`src/rtl/pid_channel_scheduler.sv`:
```
// Shares one staged PID datapath (etapa2/3/4) across NCH control loops, one pass per sample period.
// Optional PID_SAT_EN: clamps stored PWM results to PWM_MAX (integral state is never clamped).
module pid_channel_scheduler #(
    parameter int unsigned     NCH       = 4,
    parameter int unsigned     W         = 9,
    parameter int unsigned     OUTW      = 18,
    parameter int unsigned     PERIOD    = 50000,
    parameter int unsigned     STAGE_CYC = 1,
    parameter logic [OUTW-1:0] PWM_MAX   = 18'h3FFFF
) (
    input  logic                 clk,
    input  logic                 rst,
    input  logic                 start_en,
    input  logic [NCH-1:0]       ch_en,
    input  logic [NCH*W-1:0]     y_in,
    input  logic [NCH*W-1:0]     ref_in,
    input  logic                 cfg_we,
    input  logic [2:0]           cfg_ch,
    input  logic [1:0]           cfg_sel,
    input  logic [W-1:0]         cfg_data,
    input  logic                 ovr_clr,
    output logic [W-1:0]         dp_y,
    output logic [W-1:0]         dp_ref,
    output logic [W-1:0]         dp_kp,
    output logic [W-1:0]         dp_ki,
    output logic [W-1:0]         dp_kd,
    output logic [OUTW-1:0]      dp_state_in,
    output logic                 dp_state_ld,
    output logic                 dp_etapa2,
    output logic                 dp_etapa3,
    output logic                 dp_etapa4,
    input  logic [OUTW-1:0]      dp_pwm,
    input  logic [OUTW-1:0]      dp_state_out,
    output logic [NCH*OUTW-1:0]  pwm_out,
    output logic [NCH-1:0]       pwm_valid,
    output logic                 busy,
    output logic                 overrun
);

    localparam int unsigned CW = (NCH > 1) ? $clog2(NCH) : 1;
    localparam int unsigned IW = $clog2(NCH + 1);
    localparam int unsigned SW = (STAGE_CYC > 1) ? $clog2(STAGE_CYC) : 1;
    localparam int unsigned TW = (PERIOD > 1) ? $clog2(PERIOD) : 1;

    localparam logic [IW-1:0] IDX_END  = IW'(NCH);
    localparam logic [SW-1:0] STG_LAST = SW'(STAGE_CYC - 1);
    localparam logic [TW-1:0] CNT_LAST = TW'(PERIOD - 1);

    typedef enum logic [2:0] {
        S_IDLE, S_SCAN, S_LOAD, S_ET2, S_ET3, S_ET4, S_CAPT
    } state_t;

    state_t          state_q, state_d;
    logic [IW-1:0]   idx_q, idx_d;
    logic [SW-1:0]   stg_q, stg_d;
    logic [TW-1:0]   cnt_q;
    logic            tick;
    logic            ovr_q;
    logic [CW-1:0]   cidx;

    logic            win, load, capt;
    logic [W-1:0]    y_sel, ref_sel;
    logic [OUTW-1:0] capt_val;

    logic [W-1:0]    kp_q [NCH];
    logic [W-1:0]    ki_q [NCH];
    logic [W-1:0]    kd_q [NCH];
    logic [OUTW-1:0] st_q [NCH];
    logic [OUTW-1:0] pwm_q [NCH];
    logic [NCH-1:0]  pwm_valid_q;

    logic [W-1:0]    dp_y_q, dp_ref_q, dp_kp_q, dp_ki_q, dp_kd_q;
    logic [OUTW-1:0] dp_st_q;

    assign cidx    = idx_q[CW-1:0];
    assign tick    = start_en && (cnt_q == CNT_LAST);
    assign y_sel   = y_in[cidx*W +: W];
    assign ref_sel = ref_in[cidx*W +: W];

`ifdef PID_SAT_EN
    assign capt_val = (dp_pwm > PWM_MAX) ? PWM_MAX : dp_pwm;
`else
    assign capt_val = dp_pwm;
`endif

    always_ff @(posedge clk or negedge rst) begin
        if (!rst) begin
            cnt_q <= '0;
        end else if (!start_en || tick) begin
            cnt_q <= '0;
        end else begin
            cnt_q <= cnt_q + 1'b1;
        end
    end

    always_ff @(posedge clk or negedge rst) begin
        if (!rst) begin
            state_q <= S_IDLE;
            idx_q   <= '0;
            stg_q   <= '0;
        end else begin
            state_q <= state_d;
            idx_q   <= idx_d;
            stg_q   <= stg_d;
        end
    end

    always_comb begin
        state_d = state_q;
        idx_d   = idx_q;
        stg_d   = stg_q;
        case (state_q)
            S_IDLE: begin
                if (tick) begin
                    state_d = S_SCAN;
                    idx_d   = '0;
                end
            end
            S_SCAN: begin
                if (idx_q == IDX_END) begin
                    state_d = S_IDLE;
                end else if (ch_en[cidx]) begin
                    state_d = S_LOAD;
                end else begin
                    idx_d = idx_q + 1'b1;
                end
            end
            S_LOAD: begin
                state_d = S_ET2;
                stg_d   = '0;
            end
            S_ET2, S_ET3, S_ET4: begin
                if (stg_q == STG_LAST) begin
                    stg_d = '0;
                    case (state_q)
                        S_ET2:   state_d = S_ET3;
                        S_ET3:   state_d = S_ET4;
                        default: state_d = S_CAPT;
                    endcase
                end else begin
                    stg_d = stg_q + 1'b1;
                end
            end
            S_CAPT: begin
                state_d = S_SCAN;
                idx_d   = idx_q + 1'b1;
            end
            default: state_d = S_IDLE;
        endcase
    end

    // Operands follow the live mux during LOAD..CAPT; gains and state are frozen at LOAD.
    always_comb begin
        busy        = (state_q != S_IDLE);
        load        = (state_q == S_LOAD);
        capt        = (state_q == S_CAPT);
        win         = (state_q == S_LOAD) || (state_q == S_ET2) || (state_q == S_ET3) ||
                      (state_q == S_ET4)  || (state_q == S_CAPT);
        dp_state_ld = load;
        dp_etapa2   = (state_q == S_ET2);
        dp_etapa3   = (state_q == S_ET3);
        dp_etapa4   = (state_q == S_ET4);
        dp_y        = win  ? y_sel       : dp_y_q;
        dp_ref      = win  ? ref_sel     : dp_ref_q;
        dp_kp       = load ? kp_q[cidx]  : dp_kp_q;
        dp_ki       = load ? ki_q[cidx]  : dp_ki_q;
        dp_kd       = load ? kd_q[cidx]  : dp_kd_q;
        dp_state_in = load ? st_q[cidx]  : dp_st_q;
    end

    always_ff @(posedge clk or negedge rst) begin
        if (!rst) begin
            for (int unsigned c = 0; c < NCH; c++) begin
                kp_q[c]  <= '0;
                ki_q[c]  <= '0;
                kd_q[c]  <= '0;
                st_q[c]  <= '0;
                pwm_q[c] <= '0;
            end
            pwm_valid_q <= '0;
            dp_y_q      <= '0;
            dp_ref_q    <= '0;
            dp_kp_q     <= '0;
            dp_ki_q     <= '0;
            dp_kd_q     <= '0;
            dp_st_q     <= '0;
            ovr_q       <= 1'b0;
        end else begin
            for (int unsigned c = 0; c < NCH; c++) begin
                if (cfg_we && (32'(cfg_ch) == c)) begin
                    case (cfg_sel)
                        2'd0:    kp_q[c] <= cfg_data;
                        2'd1:    ki_q[c] <= cfg_data;
                        2'd2:    kd_q[c] <= cfg_data;
                        default: ;
                    endcase
                end
                // A clear arriving with this channel's CAPT overrides the captured state.
                if (cfg_we && (cfg_sel == 2'd3) && (32'(cfg_ch) == c)) begin
                    st_q[c] <= '0;
                end else if (capt && (32'(cidx) == c)) begin
                    st_q[c] <= dp_state_out;
                end
                if (capt && (32'(cidx) == c)) begin
                    pwm_q[c] <= capt_val;
                end
                pwm_valid_q[c] <= capt && (32'(cidx) == c);
            end
            if (win) begin
                dp_y_q   <= y_sel;
                dp_ref_q <= ref_sel;
            end
            if (load) begin
                dp_kp_q <= kp_q[cidx];
                dp_ki_q <= ki_q[cidx];
                dp_kd_q <= kd_q[cidx];
                dp_st_q <= st_q[cidx];
            end
            if (tick && busy) begin
                ovr_q <= 1'b1;
            end else if (ovr_clr) begin
                ovr_q <= 1'b0;
            end
        end
    end

    for (genvar g = 0; g < NCH; g++) begin : g_pwm
        assign pwm_out[g*OUTW +: OUTW] = pwm_q[g];
    end

    assign pwm_valid = pwm_valid_q;
    assign overrun   = ovr_q;

endmodule
```
`config.mk`:
```
export PLATFORM = ihp-sg13g2
export DESIGN_NAME = pid_channel_scheduler
export DESIGN_NICKNAME = d
export VERILOG_FILES = /design/src/rtl/pid_channel_scheduler.sv
export SDC_FILE = /design/constraint.sdc
export NUM_CORES = 1
export LEC_CHECK = 0
export BUFFER_PORTS_ARGS = -buffer_cell sg13g2_buf_2
export CORE_MARGIN = 20
export CORE_UTILIZATION = 57
export CTS_BUF_LIST = sg13g2_buf_4
export CTS_CLUSTER_DIAMETER = 50
export DETAILED_ROUTE_END_ITERATION = 16
export GPL_TIMING_DRIVEN = 0
export PLACE_DENSITY = 0.83
export SYNTH_ARGS = -nofsm -noshare
export SYNTH_HDL_FRONTEND = slang
export SYNTH_SLANG_ARGS = --single-unit
```
`constraint.sdc`:
```
create_clock -name clk -period 1.35 [get_ports clk]
set_clock_uncertainty 0.1 [all_clocks]
set_input_delay 0.0675 -clock clk [delete_from_list [all_inputs] [get_ports clk]]
set_output_delay 0.0675 -clock clk [all_outputs]
set_load 0.02 [all_outputs]
```
### Word level (Yosys, flattened, before mapping)

Cells that the tools add are included.

| word-level totals | value |
|---|---|
| register bits after elaboration | 343 |
| input port bits | 131 |
| output and inout bits | 145 |

| cells by class | value |
|---|---|
| add/sub/neg operators | 3 |
| multiply operators | 1 |
| order comparisons | 2 |
| eq/ne operators | 22 |
| shifts and indexed selects | 2 |
| mux-type cells | 43 |
| bitwise operators | 1 |
| reduce and logical (&&, ||, !) cells | 48 |

Operators by type and width:

| operator | count |
|---|---|
| $mux W18 | 11 |
| $mux W9 | 11 |
| $shiftx A36 B7 Y9 | 2 |
| $bmux W9 S2 | 3 |
| $bmux W18 S2 | 1 |
| $reduce_and A2 Y1 | 12 |
| $mux W3 | 7 |
| $add A16 B1 Y16 const B | 1 |
| $eq A16 B16 Y1 const B | 1 |
| $mux W16 | 1 |
| $logic_and A1 B1 Y1 | 15 |
| $pmux W3 S5 | 1 |
| $eq A3 B2 Y1 const B | 4 |
| $eq A3 B3 Y1 const B | 4 |
| $reduce_bool A2 Y1 | 6 |
| $pmux W3 S3 | 1 |
| $eq A2 B2 Y1 const B | 4 |
| $ne A2 B2 Y1 const B | 4 |
| $eq A3 B1 Y1 const B | 2 |
| $logic_not A3 Y1 | 2 |
| $mul A2 B4 Y6 const B | 1 |
| $reduce_bool A3 Y1 | 2 |
| $logic_or A1 B1 Y1 | 5 |
| $eq A2 B1 Y1 const B | 2 |
| 15 further kinds | 19 |

### Logic depth before layout (Yosys ltp)

Gate-level depths: netlist of the first run.

| logic depth | value |
|---|---|
| depth after elaboration | 6 |
| mapped depth | 9 |
| depth with buffers taken out | 6 |

### Worst setup path after synthesis of the first run

No wires, ideal clock.

| timing | value |
|---|---|
| kind | reg2reg |
| start point | reg idx_q[1] |
| end point | reg dp_kd_q[0] |
| library setup time | 0.142 ns |
| arrival | 1.097 ns |
| required time | 1.108 ns |
| path slack | 0.012 ns |
| stages on the path, launching flop included | 5 |
| clock period less this slack | 1.338 ns |
| path through | dfrbpq_1 > buf_4 > buf_1 > mux4_1 > mux2_1 |

| on the way | value |
|---|---|
| word-level cells in the longest chain between the ends | 5 |

Ends and longest elaborated chain:

| element | RTL line | text |
|---|---|---|
| start: declaration | 54 | `logic [IW-1:0] idx_q, idx_d;` |
| start signal: assignment | 103 | `idx_q <= idx_d;` |
| $not A2 Y3 | n/a |  |
| $bmux W9 S2 | n/a |  |
| $mux W9 (3 in a row) | n/a |  |
| net dp_kd[0] | 26 | `output logic [W-1:0] dp_kd,` |
| end signal: assignment | 216 | `dp_kd_q <= kd_q[cidx];` |
| end: declaration | 72 | `logic [W-1:0] dp_y_q, dp_ref_q, dp_kp_q, dp_ki_q, dp_kd_q;` |

The timed path passes the listed nets, and every way through them passes these cells. The select of a mux whose other input is x is not followed.
A chain may end at the register's enable or synchronous reset.

### Final worst setup path of the first run

| timing | value |
|---|---|
| start point | reg state_q[1] |
| end point | reg st_q[69] (netlist bit) |

| on the way | value |
|---|---|
| word-level cells in the longest chain between the ends | 3 |

Ends and longest elaborated chain:

| element | RTL line | text |
|---|---|---|
| start: declaration | 53 | `state_t state_q, state_d;` |
| start signal: assignment | 102 | `state_q <= state_d;` |
| $eq A3 B3 Y1 | 156 | `capt = (state_q == S_CAPT);` |
| $logic_and A1 B1 Y1 | 201 | `end else if (capt && (32'(cidx) == c)) begin` |
| $reduce_bool A2 Y1 (no source line) | n/a |  |
| end signal: indexed assignment | 202 | `st_q[c] <= dp_state_out;` |
| end: declaration | 68 | `logic [OUTW-1:0] st_q [NCH];` |

Every way passes these cells.

==> results of run 1 <==
## layout make-up
cell class                 instances  area [sq um]
buffer                            76          1651
clock inverter                    18         132.5
timing repair buffer             641          9052
sequential                       342         16770
multi-input combinational        666         10480
inverter                           9         121.6
clock buffer                      57         827.4
fill                            1255          8232
## logic make-up (layout without fill, tap and decap cells)
| logic type | after synthesis | after routing | synth area share [%] |
|---|---|---|---|
| DFF | 342 | 342 | 60.83 |
| muxes | 307 | 307 | 24.79 |
| and+or+nand+nor | 258 | 258 | 7.358 |
| buffers and inverters | 94 | 801 | 3.340 |
| AOI/OAI and AO/OA | 85 | 85 | 2.839 |
| xor gates and xnor gates | 16 | 16 | 0.8432 |
## Yosys cell counts, drive strengths merged
| library cell | number | area, sq um |
|---|---|---|
| nand4 | 3 | 32.66 |
| nor4 | 5 | 65.32 |
| xnor2 | 7 | 101.6 |
| a22oi | 1 | 10.85 |
| a21o | 1 | 12.70 |
| dfrbpq | 342 | 16750 |
| nand2b | 11 | 99.79 |
| mux4 | 63 | 2400 |
| o21ai | 6 | 54.43 |
| xor2 | 9 | 130.6 |
| nand3b | 2 | 25.40 |
| or4 | 1 | 14.52 |
| nor3 | 13 | 117.9 |
| and2 | 9 | 81.65 |
| nor2b | 8 | 72.58 |
| mux2 | 244 | 4427 |
| a221oi | 1 | 14.52 |
| a21oi | 76 | 689.5 |
| or2 | 3 | 27.22 |
| buf | 85 | 854.6 |
| inv | 9 | 65.32 |
| nor2 | 34 | 250.4 |
| nand2 | 162 | 1176 |
| nand3 | 7 | 63.50 |
## critical path, stage by stage (launching register included)
cell	delay, ns
dfrbpq_2	0.21
buf_8	0.08
buf_1	0.09
buf_2	0.09
nand3b_1	0.10
buf_1	0.10
nor2_2	0.07
buf_1	0.08
nand2b_1	0.09
buf_8	0.10
buf_16	0.07
buf_8	0.07
buf_16	0.08
buf_8	0.08
buf_16	0.08
nand2_1	0.08
a21oi_2	0.08
## power groups by stage
stage	registers, mW	clock network [mW]	logic [mW]
6_report	20.0	4.26	16.6
5_1_grt	20.1	4.50	17.2
4_1_cts	19.6	3.92	14.7
3_5_place_dp	19.7	0	10.7
3_3_place_gp	19.8	0	10.2
2_1_floorplan	20.0	0	6.45
## per-stage QoR
stage	setup WS [ns]	setup TNS, ns
6_report	-0.4450	-50.08
5_1_grt	-0.5347	-66.78
4_1_cts	-0.3979	-35.66
3_5_place_dp	-0.9289	-169.08
3_3_place_gp	-3.068	-1028.45
2_1_floorplan	0.01156	0
## sequential cells by signal, summed over array words and instances (netlist names), 16 cells and up
name / cells
cnt_q: 16
dp_st_q: 18
kd_q: 36
ki_q: 36
kp_q: 36
pwm_out: 72
st_q: 72
## path summary, 6_finish.rpt
kind	startpoint	slack, ns	to	cells past startpoint
max in group asynchronous	rst	0.08	kp_q[27]	6
hold / removal	y_in[29]	0.03	dp_y_q[2]	4
min in group asynchronous	rst	0.15	dp_kp_q[5]	3
setup / recovery	state_q[1]	-0.44	st_q[69]	16
hold reg to reg	cnt_q[0]	0.18	cnt_q[0]	1
setup reg to reg	state_q[1]	-0.44	st_q[69]	16
## per-layer routing
layer	up-vias	global-route usage [%]	share of wire, %
Metal5	-	0	0.19
Metal4	20	1.573	10
Metal3	1018	20.54	40
Metal2	6629	34.32	50
Metal1	5633	-	-
## what timing repair did
item                                    in CTS  in global routing
cloned                                       0                  0
pin swaps                                   31                 41
resized for setup                          402                196
endpoints found under the hold margin      197                  2
endpoints found under the setup margin     291                245
setup buffers                               98                 90
hold buffers                                61                  4
==> results_dict.tcl, run 1 <==
set metrics [dict create \
    die_y_um 259.8 \
    numCtsBuffers 56 \
    drtPass1Iterations 5 \
    final_cell_mix "dfrbpq_1 (335), buf_2 (255), mux2_1 (224)" \
    clk_pin_slew_worst_paths_ns 0.06 \
    comb_power_share_pct 40.6 \
    slew_viol_final 0 \
    drv_fanout 0 \
    drv_cap 0 \
    fp.dieArea_sq_um 67510 \
    cts_root_buffer "buf_4" \
    port-buffer-count 272 \
    seq_area_frac_synth_pct 60.83 \
    cp-end-kind "flip-flop" \
    grt_usage_pct 13.69 \
    ys_ff_latch 342 \
    pwr-share-clk_pct 10.4 \
    remaining_drc_errors 0 \
    ys_warn_count 1 \
    critPathLaunchType "flip-flop" \
    p_per_area_nw_per_um2 1046 \
    rows 57 \
    fin_crit_sh_pct 133.0 \
    ys_types 30 \
    wl_per_cell_um 47.29 \
    power_mw 40.81 \
    violations "negative setup slack" \
    n_tap_cell 0 \
    dp_hpwl_um 47360 \
    netSwitchingFraction_pct 27.08 \
    syn_inst 1102 \
    status "finished, violations left" \
    syn_nets 1233 \
    die_width_um 259.8 \
    wl_um 85550 \
    power.internal_mw 29.76 \
    wl_metal2_um 42450 \
    syn_area_sq_um 27540 \
    wl_metal4_um 8903 \
    worst_slew_margin_rel_pct 85.43 \
    finalSetupViolCount 213 \
    clock.fmax_mhz 557.1 \
    grt_pass1_wl_um 105700 \
    rsz0062_at_grt "true" \
    diodes 0 \
    metal3_length_um 34030 \
    synthToLayoutAreaGrowth_pct 41.71 \
    hold_viol 0 \
    tightest_slew_ns 0.3653 \
    grt_overflow_total 0 \
    drtIter0Drc 1263 \
    gp_congestion 0.6276 \
    ant_nets 0 \
    ir_drop_mv 15.55 \
    core_area_sq_um 47260 \
    critPathKind "flip-flop to flip-flop" \
    vias_per_cell 7.352 \
    layout.nets 1923 \
    setup_slack_ns -0.4450 \
    vias 13300 \
    min_period_ns 1.795 \
    antenna_found_initial 0 \
    hold_class "primary input to flip-flop" \
    final_area_sq_um 39030 \
    required_ns 1.54 \
    p_leak_nw 993.2 \
    clock_path_buffers 3 \
    placed_area_sq_um 31040 \
    clock_latency_ns 0.45 \
    seqPwrFrac_pct 49.0 \
    drive_gt1_share_pct 36.98 \
    cts_tree "built" \
    ioPinCount 276 \
    htree_levels 3 \
    grt_pass1_vias 12560 \
    holdWs_ns 0.02593 \
    netSwitchingPower_mw 11.05 \
    path_max_fanout 8 \
    fin_util_pct 82.58 \
    grt_max_degree 9 \
    worstPathArrival_ns 1.98 \
    cts_sinks 342 \
    avgSynthCellArea_sq_um 24.99 \
    place_inst 1516 \
    initial_core_util_pct 58.27 \
    finalNonFillerCells 1809 \
    final_common_cell "dfrbpq_1" \
]
No activity file was read; power rests on OpenSTA's default activity.
==> inputs of run 2 (changes only) <==
--- a/config.mk
+++ b/config.mk
@@ -14,4 +14,5 @@
 export GPL_TIMING_DRIVEN = 0
 export PLACE_DENSITY = 0.83
+export SLEW_MARGIN = 20
 export SYNTH_ARGS = -nofsm -noshare
 export SYNTH_HDL_FRONTEND = slang
--- a/constraint.sdc
+++ b/constraint.sdc
@@ -3,3 +3,3 @@
 set_input_delay 0.0675 -clock clk [delete_from_list [all_inputs] [get_ports clk]]
 set_output_delay 0.0675 -clock clk [all_outputs]
-set_load 0.02 [all_outputs]
+set_load 0.1 [all_outputs]
==> run 2 against run 1 <==
- the flow still finishes with violations (negative setup slack)
- flip-flop and latch count stayed put
- design area grew 7.5%
- register-to-register slack is essentially flat
- die area unchanged
- sequential share of layout area decreased by 3.0 points
- power is 27% higher
- largest cell class unchanged
- largest power group is now combinational cells
- highest routed layer unchanged
==> results_dict.tcl, run 2 (same netlist as run 1, synthesis figures left out) <==
set metrics [dict create \
    clock_latency_ns 0.43 \
    critPathKind "flip-flop to output pin" \
    drv_cap 0 \
    cp-end-kind "output pin" \
    critPathLaunchType "flip-flop" \
    drive_gt1_share_pct 42.09 \
    antenna_found_initial 0 \
    fin_util_pct 88.78 \
    path_cells "buf_8 > buf_16 > buf_16 > buf_16 > buf_8 > buf_16 > buf_16 > buf_4 > mux4_1 > mux2_2 > buf_8" \
    slowest_stage "dfrbpq_2" \
    ant_nets 0 \
    drv_fanout 0 \
    regToRegSetupSlack_ns -0.44 \
    rows 57 \
    remaining_drc_errors 0 \
    grt_pass1_wl_um 120300 \
    dp_hpwl_um 47070 \
    status "finished, violations left" \
    comb_power_share_pct 52.5 \
    path_delay_family "buffers and inverters" \
    die_width_um 259.8 \
    cp_num_buf_inv 9 \
    fin_crit_sh_pct 136.0 \
    core_area_sq_um 47260 \
    ioPinCount 276 \
    drtIter0Drc 1420 \
    ir_drop_mv 16.17 \
    cts_tree "built" \
    htree_levels 3 \
    grt_pass1_vias 13140 \
    clock_path_buffers 3 \
    final_common_cell "dfrbpq_1" \
    pwr-share-clk_pct 8.5 \
    violations "negative setup slack" \
    numCtsBuffers 55 \
    drtPass1Iterations 5 \
    cp_common_cell "buf_16" \
    hold_viol 0 \
    p_leak_nw 914.9 \
    setup_slack_ns -0.4858 \
    die_y_um 259.8 \
    worstPathArrival_ns 1.67 \
    final_area_sq_um 41960 \
    grt_max_degree 9 \
    required_ns 1.18 \
    tightest_slew_ns 0.4142 \
    cts_root_buffer "buf_4" \
    hold_class "primary input to flip-flop" \
    wl_per_cell_um 55.00 \
    seqPwrFrac_pct 39.1 \
    diodes 0 \
    n_tap_cell 0 \
    worst_slew_margin_rel_pct 83.48 \
    netSwitchingPower_mw 18.99 \
    cpPeakStageDelay_ns 0.21 \
    port-buffer-count 272 \
    min_period_ns 1.836 \
    path_max_fanout 8 \
    cts_sinks 342 \
    layout.nets 1972 \
    post-place-ws_ns -1.024 \
    slew_viol_final 0 \
    placed_area_sq_um 31290 \
    netSwitchingFraction_pct 36.73 \
    power.internal_mw 32.72 \
    grt_usage_pct 16.06 \
    rsz0062_at_grt "true" \
    initial_core_util_pct 58.27 \
    finalSetupViolCount 269 \
    num-fill-cells 974 \
    vias 14450 \
    grt_overflow_total 0 \
    wl_um 101800 \
    vias_per_cell 7.804 \
    clk_pin_slew_worst_paths_ns 0.09 \
    p_per_area_nw_per_um2 1232 \
    final_cell_mix "dfrbpq_1 (334), buf_2 (248), buf_1 (197)" \
    synthToLayoutAreaGrowth_pct 52.35 \
    gp_congestion 0.6247 \
    fp.dieArea_sq_um 67510 \
    clock.fmax_mhz 544.7 \
]
-- run 2: power by group through the flow --
stage	combinational [mW]	sequential (mW)	clock [mW]
after CTS	23.4	19.6	3.86
after global routing	27.7	20.3	4.59
after floorplan	10.5	22.8	0
after global placement	17.0	19.8	0
after detailed placement	17.6	19.7	0
final	27.1	20.2	4.37
-- run 2: final timing paths --
| check | startpoint | endpoint | depth (start not counted) |
|---|---|---|---|
| min reg2reg | cnt_q[0] | cnt_q[0] | 1 |
| max in group asynchronous | rst | cnt_q[12] | 6 |
| min | cfg_ch[0] | st_q[54] | 5 |
| max | idx_q[1] | dp_ki[4] | 11 |
| min in group asynchronous | rst | pwm_out[46] | 3 |
| max reg2reg | state_q[0] | pwm_out[12] | 16 |
-- run 2: metal layers --
layer / global-route usage (%) / wire (um)
Metal2: 41.11 / 48940
Metal3: 22.35 / 37660
Metal4: 3.190 / 15060
Metal5: 0 / 147
-- run 2: repair_timing --
item	CTS	global route
hold endpoints to repair	204	0
setup buffers	103	99
pin swaps	62	61
gates resized for setup	579	215
setup endpoints to repair	292	259
hold buffers	99	0
-- run 2: worst min-delay path, cell delays in order --
cell and delay, ns:
buf_1 0.13, nor3_1 0.10, nor2b_1 0.08, buf_2 0.10, a21oi_2 0.04
-- run 2: area by class of cell --
class                      instances  area (sq um)  area share, %
sequential                       342         16770          39.96
timing repair buffer             694         11850          28.24
multi-input combinational        666         10720          25.55
buffer                            73          1569          3.740
clock buffer                      57         827.4          1.972
inverter                           9         137.9         0.3286
clock inverter                    10         87.09         0.2076
-- run 2: per-stage QoR --
stage	hold WS, ns	cells	total power, mW	setup TNS (ns)
2_1_floorplan	0.04886	1102	33.33	0
3_3_place_gp	0.1142	1374	36.83	-1008.37
3_5_place_dp	0.1137	1518	37.31	-182.94
4_1_cts	0.0001218	1779	46.85	-44.25
5_1_grt	0.01472	1851	52.62	-79.23
6_report	0.05426	1851	51.71	-66.76
==> inputs of run 3 (changes only) <==
- BUFFER_PORTS_ARGS: -buffer_cell sg13g2_buf_2 -> -buffer_cell sg13g2_buf_4
- clock period: 1.35 -> 2 ns (I/O delays scaled with it)
==> run 3 against run 2 <==
- the flow now finishes without violations
- worst setup slack improved by 0.57 ns
- non-clock buffer count down 175
- register-to-register slack improved by 0.63 ns
- first-iteration DRC count shrank 62%
- die area unchanged
- utilization is 13 points lower
- critical path depth decreased by 1
- combinational power down 49%
- flip-flop and latch count did not move
- critical endpoint is now dp_y[5]
- largest cell class unchanged
- largest power group unchanged
==> results_dict.tcl, run 3 (same netlist as run 1, synthesis figures left out) <==
set metrics [dict create \
    core_area_sq_um 47260 \
    remaining_drc_errors 0 \
    worstPathArrival_ns 1.71 \
    fp.dieArea_sq_um 67510 \
    clock_path_buffers 3 \
    fin_util_pct 75.77 \
    ioPinCount 276 \
    final_common_cell "dfrbpq_1" \
    cts_tree "built" \
    final_area_sq_um 35810 \
    ir_drop_mv 19.90 \
    synthToLayoutAreaGrowth_pct 30.03 \
    clk_pin_slew_worst_paths_ns 0.06 \
    hold_viol 0 \
    cts_sinks 342 \
    wl_metal2_um 32560 \
    die_y_um 259.8 \
    die_width_um 259.8 \
    drive_gt1_share_pct 27.09 \
    dp_hpwl_um 47840 \
    htree_levels 3 \
    slew_viol_final 0 \
    placed_area_sq_um 32560 \
    top_layer "Metal5" \
    metal3_length_um 29160 \
    ant_nets 0 \
    worst_slew_margin_rel_pct 86.31 \
    status "completed" \
    path_max_fanout 8 \
    numCtsBuffers 55 \
    hold_class "primary input to flip-flop" \
    layout.nets 1797 \
    wl_per_cell_um 38.07 \
    gp_congestion 0.6251 \
    min_period_ns 1.914 \
    place_inst 1521 \
    finalSetupViolCount 0 \
    grt_usage_pct 11.99 \
    post-place-ws_ns -0.3193 \
    antenna_found_initial 0 \
    port-buffer-count 272 \
    diodes 0 \
    setup_slack_ns 0.08604 \
    vias 11010 \
    rows 57 \
    finalNonFillerCells 1676 \
    r2r-start "state_q[2]" \
    grt_max_degree 9 \
    p_leak_nw 1068 \
    critPathKind "flip-flop to output pin" \
    fin_crit_sh_pct 95.70 \
    num-fill-cells 1678 \
    crit_start "state_q[2]" \
    critPathLaunchType "flip-flop" \
    drtIter0Drc 543 \
    reg2reg_depth 10 \
    regToRegSetupSlack_ns 0.19 \
    grt_overflow_total 0 \
    initial_core_util_pct 58.27 \
    p_per_area_nw_per_um2 829.4 \
    cp-end-kind "output pin" \
    drv_cap 0 \
    grt_pass1_vias 11700 \
    clock_latency_ns 0.40 \
    drv_fanout 0 \
    n_tap_cell 0 \
    vias_per_cell 6.569 \
    drtPass1Iterations 4 \
    required_ns 1.80 \
    r2r-end "dp_y_q[5]" \
    endpoint "dp_y[5]" \
    final_cell_mix "dfrbpq_1 (341), buf_4 (314), mux2_1 (238)" \
    holdWs_ns 0.03010 \
    grt_pass1_wl_um 93230 \
    wl_metal4_um 2064 \
    wl_um 63800 \
    clock.fmax_mhz 522.5 \
    cts_root_buffer "buf_4" \
    tightest_slew_ns 0.3434 \
]
-- run 3: cell count changes in the layout (fill, tap and decap cells not counted), sizes merged --
cell,previous run,this run
buf,725,564
dlygate4sd3,99,85
-- run 3: stage by stage --
stage / power (mW) / setup TNS, ns
detailed placement: 25.75 / -18.87
finish: 29.70 / 0
CTS: 29.15 / 0
global placement: 25.39 / -165.41
global route: 30.55 / -0.03654
floorplan: 22.24 / 0
-- run 3: worst min-delay path by stage --
stage / depth (start not counted) / slack, ns / start / endpoint
6_report: 5 / 0.03 / ch_en[1] / idx_q[1]
5_1_grt: 3 / 0.001 / ref_in[25] / dp_ref_q[7]
4_1_cts: 3 / 0.002 / ref_in[3] / dp_ref_q[3]
3_5_place_dp: 2 / 0.16 / ovr_clr / overrun
3_3_place_gp: 2 / 0.16 / ovr_clr / overrun
2_1_floorplan: 1 / 0.08 / ovr_clr / overrun
-- run 3: repair_timing --
action / 4_1_cts / 5_1_grt
hold endpoints to repair: 200 / 8
setup buffers: 3 / 2
pin swaps: 0 / 2
endpoints found under the setup margin: 155 / 112
resized for setup: 110 / 46
hold buffers: 70 / 15
-- run 3: cell type report --
type | instances | area, sq um | share of cell area, %
Timing Repair Buffer | 509 | 7190 | 20.08
Clock buffer | 57 | 827.4 | 2.310
Multi-Input combinational cell | 666 | 9887 | 27.61
Clock inverter | 10 | 92.53 | 0.2584
Inverter | 9 | 67.13 | 0.1875
Sequential cell | 342 | 16760 | 46.79
Buffer | 83 | 992.5 | 2.771
-- run 3: power by group --
group	total (mW)	internal (mW)	switching, mW
Combinational	13.8	5.72	8.12
Sequential	13.2	12.5	0.760
Clock	2.62	1.09	1.53
-- run 3: metal layers --
layer,up-vias,global-route usage [%]
Metal5,-,0
Metal4,3,0.2038
Metal3,282,19.70
Metal2,5350,29.02
Metal1,5375,-
-- run 3: critical path: stages, from the launching register on --
cell	delay, ns
dfrbpq_1	0.19
buf_4	0.08
buf_4	0.09
or2_2	0.17
o21ai_1	0.05
buf_2	0.11
buf_8	0.09
buf_4	0.10
buf_8	0.09
mux2_1	0.21
buf_8	0.13
